### config.mk
export PLATFORM = ihp-sg13g2
export DESIGN_NAME = regs_file_flat
export DESIGN_NICKNAME = d
export VERILOG_FILES = /design/src/rtl/regs_pkg.sv /design/src/rtl/regs_file_if.sv /design/src/rtl/regs_read_port.sv /design/src/rtl/regs_file.sv /design/src/flat_wrapper.sv
export SDC_FILE = /design/constraint.sdc
export NUM_CORES = 2
export LEC_CHECK = 0
export BUFFER_PORTS_ARGS = -buffer_cell sg13g2_buf_2
export CAP_MARGIN = 40
export CORE_UTILIZATION = 55
export CTS_BUF_LIST = sg13g2_buf_8
export DETAILED_ROUTE_END_ITERATION = 16
export GPL_TIMING_DRIVEN = 0
export PLACE_DENSITY = 0.74
export SLEW_MARGIN = 20
export SYNTH_ARGS = -nofsm -noshare
export SYNTH_HDL_FRONTEND = slang
export SYNTH_SLANG_ARGS = --single-unit
### constraint.sdc
create_clock -name clk -period 1.4 [get_ports clk]
set_input_delay 0.14 -clock clk [delete_from_list [all_inputs] [get_ports clk]]
set_output_delay 0.14 -clock clk [all_outputs]
set_load 0.02 [all_outputs]
### src/rtl/regs_pkg.sv
// Shared widths, constants and the write-request payload for the register file.
package regs_pkg;

    localparam int unsigned DATA_W   = 32;
    localparam int unsigned ADDR_W   = 5;
    localparam int unsigned REG_NUM  = 2 ** ADDR_W;
    localparam int unsigned WR_CNT_W = 16;

    localparam logic [ADDR_W-1:0] ZERO_REG = 5'd0;

    typedef logic [DATA_W-1:0] data_t;
    typedef logic [ADDR_W-1:0] addr_t;

    typedef struct packed {
        logic  en;
        addr_t addr;
        data_t data;
    } wr_req_t;

endpackage

### src/rtl/regs_file_if.sv
// Register-file bus: two ALU read ports, write-back port, debug port and write counter.
interface regs_file_if;
    import regs_pkg::*;

    addr_t                 R_addr_A;
    addr_t                 R_addr_B;
    addr_t                 Wt_addr;
    data_t                 Wt_data;
    logic                  L_S;
    data_t                 rdata_A;
    data_t                 rdata_B;
    addr_t                 dbg_addr;
    data_t                 dbg_data;
    logic [WR_CNT_W-1:0]   wr_cnt;

    modport master (
        output R_addr_A, R_addr_B, Wt_addr, Wt_data, L_S, dbg_addr,
        input  rdata_A, rdata_B, dbg_data, wr_cnt
    );

    modport slave (
        input  R_addr_A, R_addr_B, Wt_addr, Wt_data, L_S, dbg_addr,
        output rdata_A, rdata_B, dbg_data, wr_cnt
    );

endinterface

### src/rtl/regs_read_port.sv
// One combinational read port: zero-register force plus optional write-through forwarding.
module regs_read_port
    import regs_pkg::*;
#(
    parameter bit BYPASS_EN = 1'b0
) (
    input  logic                             rst_n,
    input  addr_t                            rd_addr,
    input  logic [REG_NUM-1:0][DATA_W-1:0]   regs_i,
    input  wr_req_t                          wr_i,
    output data_t                            rd_data_c
);

    logic fwd_hit;

    always_comb begin
        fwd_hit   = 1'b0;
        rd_data_c = '0;
        // Forwarding is only live outside reset and never for the hardwired zero register.
        fwd_hit = BYPASS_EN && rst_n && wr_i.en
                  && (rd_addr == wr_i.addr) && (wr_i.addr != ZERO_REG);
        if (rd_addr == ZERO_REG) begin
            rd_data_c = '0;
        end else if (fwd_hit) begin
            rd_data_c = wr_i.data;
        end else begin
            rd_data_c = regs_i[rd_addr];
        end
    end

endmodule

### src/rtl/regs_file.sv
// 32 x 32 register file: r0 hardwired zero, async-reset storage for r1..r31, saturating write counter.
// Define REGS_BYPASS_EN to forward write data onto the ALU read ports in the same cycle.
module regs_file
    import regs_pkg::*;
(
    input  logic        clk,
    input  logic        rst_n,
    regs_file_if.slave  bus
);

`ifdef REGS_BYPASS_EN
    localparam bit ALU_BYPASS = 1'b1;
`else
    localparam bit ALU_BYPASS = 1'b0;
`endif

    data_t                          regs_q [1:REG_NUM-1];
    data_t                          regs_d [1:REG_NUM-1];
    logic [WR_CNT_W-1:0]            wr_cnt_q;
    logic [WR_CNT_W-1:0]            wr_cnt_d;
    logic [REG_NUM-1:0][DATA_W-1:0] regs_flat;
    wr_req_t                        wr_req;
    logic                           write_hit;

    assign wr_req    = '{en: bus.L_S, addr: bus.Wt_addr, data: bus.Wt_data};
    assign write_hit = wr_req.en && (wr_req.addr != ZERO_REG);

    // Next-state: single write port plus saturating commit counter.
    always_comb begin
        regs_d   = regs_q;
        wr_cnt_d = wr_cnt_q;
        for (int unsigned i = 1; i < REG_NUM; i++) begin
            if (write_hit && (wr_req.addr == ADDR_W'(i))) begin
                regs_d[i] = wr_req.data;
            end
        end
        if (write_hit && (wr_cnt_q != {WR_CNT_W{1'b1}})) begin
            wr_cnt_d = wr_cnt_q + WR_CNT_W'(1);
        end
    end

    always_ff @(posedge clk or negedge rst_n) begin
        if (!rst_n) begin
            for (int unsigned i = 1; i < REG_NUM; i++) begin
                regs_q[i] <= '0;
            end
            wr_cnt_q <= '0;
        end else begin
            regs_q   <= regs_d;
            wr_cnt_q <= wr_cnt_d;
        end
    end

    // Flattened view for the read ports; slot 0 has no storage.
    always_comb begin
        regs_flat[0] = '0;
        for (int unsigned i = 1; i < REG_NUM; i++) begin
            regs_flat[i] = regs_q[i];
        end
    end

    regs_read_port #(.BYPASS_EN(ALU_BYPASS)) u_port_a (
        .rst_n     (rst_n),
        .rd_addr   (bus.R_addr_A),
        .regs_i    (regs_flat),
        .wr_i      (wr_req),
        .rd_data_c (bus.rdata_A)
    );

    regs_read_port #(.BYPASS_EN(ALU_BYPASS)) u_port_b (
        .rst_n     (rst_n),
        .rd_addr   (bus.R_addr_B),
        .regs_i    (regs_flat),
        .wr_i      (wr_req),
        .rd_data_c (bus.rdata_B)
    );

    regs_read_port #(.BYPASS_EN(1'b0)) u_port_dbg (
        .rst_n     (rst_n),
        .rd_addr   (bus.dbg_addr),
        .regs_i    (regs_flat),
        .wr_i      (wr_req),
        .rd_data_c (bus.dbg_data)
    );

    assign bus.wr_cnt = wr_cnt_q;

endmodule

### src/flat_wrapper.sv
// flat-port wrapper written by rule: the top's interface ports become plain ports
module regs_file_flat import regs_pkg::*;
  (clk, rst_n, bus_R_addr_A, bus_R_addr_B, bus_Wt_addr, bus_Wt_data, bus_L_S, bus_dbg_addr, bus_rdata_A, bus_rdata_B, bus_dbg_data, bus_wr_cnt);
  regs_file_if bus_i ();
  input  logic clk;
  input  logic rst_n;
  input wire logic [$bits(bus_i.R_addr_A)-1:0] bus_R_addr_A;
  input wire logic [$bits(bus_i.R_addr_B)-1:0] bus_R_addr_B;
  input wire logic [$bits(bus_i.Wt_addr)-1:0] bus_Wt_addr;
  input wire logic [$bits(bus_i.Wt_data)-1:0] bus_Wt_data;
  input wire logic [$bits(bus_i.L_S)-1:0] bus_L_S;
  input wire logic [$bits(bus_i.dbg_addr)-1:0] bus_dbg_addr;
  output wire logic [$bits(bus_i.rdata_A)-1:0] bus_rdata_A;
  output wire logic [$bits(bus_i.rdata_B)-1:0] bus_rdata_B;
  output wire logic [$bits(bus_i.dbg_data)-1:0] bus_dbg_data;
  output wire logic [$bits(bus_i.wr_cnt)-1:0] bus_wr_cnt;
  assign bus_i.R_addr_A = bus_R_addr_A;
  assign bus_i.R_addr_B = bus_R_addr_B;
  assign bus_i.Wt_addr = bus_Wt_addr;
  assign bus_i.Wt_data = bus_Wt_data;
  assign bus_i.L_S = bus_L_S;
  assign bus_i.dbg_addr = bus_dbg_addr;
  assign bus_rdata_A = bus_i.rdata_A;
  assign bus_rdata_B = bus_i.rdata_B;
  assign bus_dbg_data = bus_i.dbg_data;
  assign bus_wr_cnt = bus_i.wr_cnt;
  regs_file u_core (.clk(clk), .rst_n(rst_n), .bus(bus_i));
endmodule
==> metrics.csv <==
stage,metric,value,unit
pwr,leakage,5590,nW
drt,DRC viols,0,
logic_synthesis,top-count cell post-synth,mux2_1,
timing,unrepaired setup endpoints after global routing,yes,
critical_path,Bufs and invs on worst path,4,
final_layout,share of cells above drive strength 1,32.5,%
global_route,initial antenna violation count,2,
critical_path,FF-to-FF Start,u_core.bus.wr_cnt[0],
timing,Final Hold Fails,0,
logic_synthesis,Yosys reg bits,1008,
clock_tree,# clock sinks,1008,
die,die area,241000,um^2
critical_path,max incr delay on CP,0.36,ns
critical_path,CP max-delay cell,a221oi_1,
timing,pins over their fanout limit,1,
logic_synthesis,"Seq/Total Area, Yosys",43.2,%
global_route,vias in the first global route,51635,
critical_path,worst setup path class,primary input to primary output,
logic_synthesis,"Net Count, Synth",4419,
critical_path,crit path DAT,1.90,ns
place,DP Worst Slack,-2.03,ns
die,Die H,491,um
timing,Fmax,0.489,GHz
clock_tree,clock latency on the worst-skew pair,0.48,ns
die,row count,120,
global_route,pin count of the biggest net entering global routing,17,
drt,top sig layer,Metal5,
logic_synthesis,Synth top area share,43.2,%
global_route,global-route wire length before repair,642000,um
pwr,power density over the cells,635,nW/um^2
logic_synthesis,Unique masters post-synth,36,
pwr,total chip power,90.6,mW
critical_path,cell family with most CP delay,buffers and inverters,
timing,final setup fails,266,
critical_path,CP max FO,8,
timing,Final WS setup,-0.645,ns
drt,initial drt markers,10249,
min_path,worst hold stages,4,
pwr,VDD IR max,12.7,mV
critical_path,CP endpoint kind,primary output,
clock_tree,CTS buffer count,175,
timing,Hold Slack,0.119,ns
final_layout,antenna fix cells,0,
timing,Slew headroom,73.1,%
clock_tree,TritonCTS clock tree,built,
critical_path,worst-path cell chain,buf_16 > nor2b_1 > buf_2 > buf_2 > a221oi_1 > nor2_1 > a221oi_1 > a221oi_1 > buf_2,
outcome,status,"complete, but fails checks",
logic_synthesis,Synth Instances,4364,
final_layout,Syn-to-layout area delta,24.8,%
die,Core Area,207000,um^2
critical_path,CP required,1.26,ns
logic_synthesis,predominant post-synthesis flop cell,dfrbpq_1,
final_layout,fillers,7870,
drt,Metal4 wire length,110000,um
die,Boundary Pins,167,
place,number of buffers added on ports,115,
drt,Post-DRT Antenna Nets,0,
clock_tree,Root Buffer,buf_8,
logic_synthesis,mean post-synth cell area,26.2,um^2
min_path,Tightest Hold Check Type,primary input to flop,
logic_synthesis,Yosys warning total,1,
min_path,hold_sp,bus_Wt_addr[1],
clock_tree,"CTS clk-pin slew, worst paths",0.03,ns
die,Starting Density,55.3,%
run,maxcap violations,0,
global_route,Total Routing Usage GR,26.3,%
critical_path,worst reg2reg path endpoint,u_core.bus.wr_cnt[12],
logic_synthesis,Synth top cells by count,"mux2_1, dfrbpq_1, mux4_1",
place,Final GP Congestion,0.626,
global_route,Overflow after GRT,0,
logic_synthesis,Post-Syn Area,114000,um^2
logic_synthesis,"area leader, netlist",dfrbpq_1,
timing,Worst Max-Slew Pin Slew,0.675,ns
drt,DR pass1 iterations,8,
clock_tree,htree depth,5,
timing,Tcrit/Tclk final,146,%
drt,routed vias,58245,
critical_path,r2r setup slk,0.08,ns
logic_synthesis,main area contributors after synthesis,"dfrbpq_1, mux4_1, mux2_1",
drt,Metal3 WL post-DR,209000,um
clock_tree,Clock Tree Buf Depth,4,
critical_path,r2r worst-path depth,8,
outcome,violated checks,"max-fanout violations, negative setup slack",
drt,vias per std cell,10.2,
die,Die Wd,491,um
final_layout,NumNets Final,5769,
die,tap cells,0,
critical_path,startpoint types,primary input,
timing,"Slew Viols, Final",0,
critical_path,CP Launch Point,bus_R_addr_B[0],
timing,Worst Skew,0.0136,ns
min_path,Hold EP,u_core.regs_flat[287],
drt,Post-Route WL,515000,um
drt,Metal2 Routed Length,170000,um
drt,Routed WL per cell,90.1,um
timing,Final Critical Period,2.04,ns
place,DP HPWL,391000,um
## routing by layer
metal / GRT usage, % / up-vias
Metal3: 40.9 / 7553
Metal5: 2.52 / -
Metal1: - / 21249
Metal4: 13.3 / 1667
Metal2: 50.1 / 27776
## through the flow
step	utilization, %	instances	instance area (um^2)	TNS, ns
after detailed placement	58.7	5161	121000	-718.17
final	69.0	5714	143000	-30.85
after global placement	55.8	4479	115000	-
after CTS	67.9	5618	140000	-25.13
after global routing	69.0	5714	143000	-31.65
after floorplan	-	4364	114000	0
## state kept, by name (all words and copies together) (netlist names)
name               flops
u_core.regs_flat     992
u_core.bus.wr_cnt     16
## power breakdown
| part | switching [mW] | total [mW] | internal, mW |
|---|---|---|---|
| Combinational | 9.75 | 22.1 | 12.3 |
| Clock | 8.29 | 17.6 | 9.35 |
| Sequential | 4.12 | 50.9 | 46.7 |
| Total | 22.2 | 90.6 | 68.4 |
## worst register-to-register path: cells and delay by family (launching register included)
family,cells,stage delay [ns]
flip-flops,1,0.20
buffers and inverters,3,0.25
AND/OR/NAND/NOR,4,0.64
XOR/XNOR,1,0.10
## final cells by class
| cell class | instances | area, um^2 | share of cell area (%) |
|---|---|---|---|
| multi-input combinational | 2754 | 58100 | 40.7 |
| sequential | 1008 | 50100 | 35.2 |
| timing repair buffer | 1177 | 19500 | 13.7 |
| buffer | 579 | 10600 | 7.43 |
| clock buffer | 177 | 4170 | 2.93 |
| inverter | 19 | 116 | 0.0814 |
## cells in the final DEF (no fill, tap or decap), types with 6 or more instances in the layout
cell and instances:
buf_4 145, a21oi_2 21, nor2b_2 7, buf_1 647, nor3_2 12, buf_2 266, nor2b_1 22, mux2_2 7
dlygate4sd3_1 33, nor2_2 13, inv_1 16, nand2b_2 8, mux2_1 1280, dfrbpq_1 588, nand2_1 80, nand2_2 106
nor2_1 52, mux4_1 702, nand2b_1 36, a221oi_1 59, dfrbpq_2 420, xor2_1 6, o21ai_1 86, nor3_1 7
and2_1 15, xnor2_1 8, a21oi_1 16, buf_8 629, a22oi_1 180, buf_16 213, nand3_1 6
## timing repair
action                                 4_1_cts  5_1_grt
resized for setup                         1714      325
setup endpoints to repair                  255      303
setup buffers                              250      102
endpoints found under the hold margin      124        0
pin swaps                                  187      171
hold buffers                                33        0
## cell families (layout without fill, tap and decap cells)
kind of cell	count (synthesis)	in the layout	synth area share (%)
multiplexers	1989	1989	43.8
flip-flops	1008	1008	43.2
buffers and inverters	602	1952	6.49
AND/OR/NAND/NOR	387	387	2.82
AO/OA/AOI/OAI	364	364	3.46
XOR/XNOR	14	14	0.178
## worst max path at each step
stage	endpoint	slack [ns]	cells after the start
finish	bus_rdata_B[12]	-0.64	9
global route	bus_rdata_B[17]	-0.61	5
floorplan	u_core.bus.wr_cnt[10]	0.10	9
CTS	bus_rdata_A[20]	-0.51	6
detailed placement	bus_rdata_A[30]	-2.03	12
global placement	u_core.regs_flat[744]	-11.63	1
(Power assumes the default switching activity.)
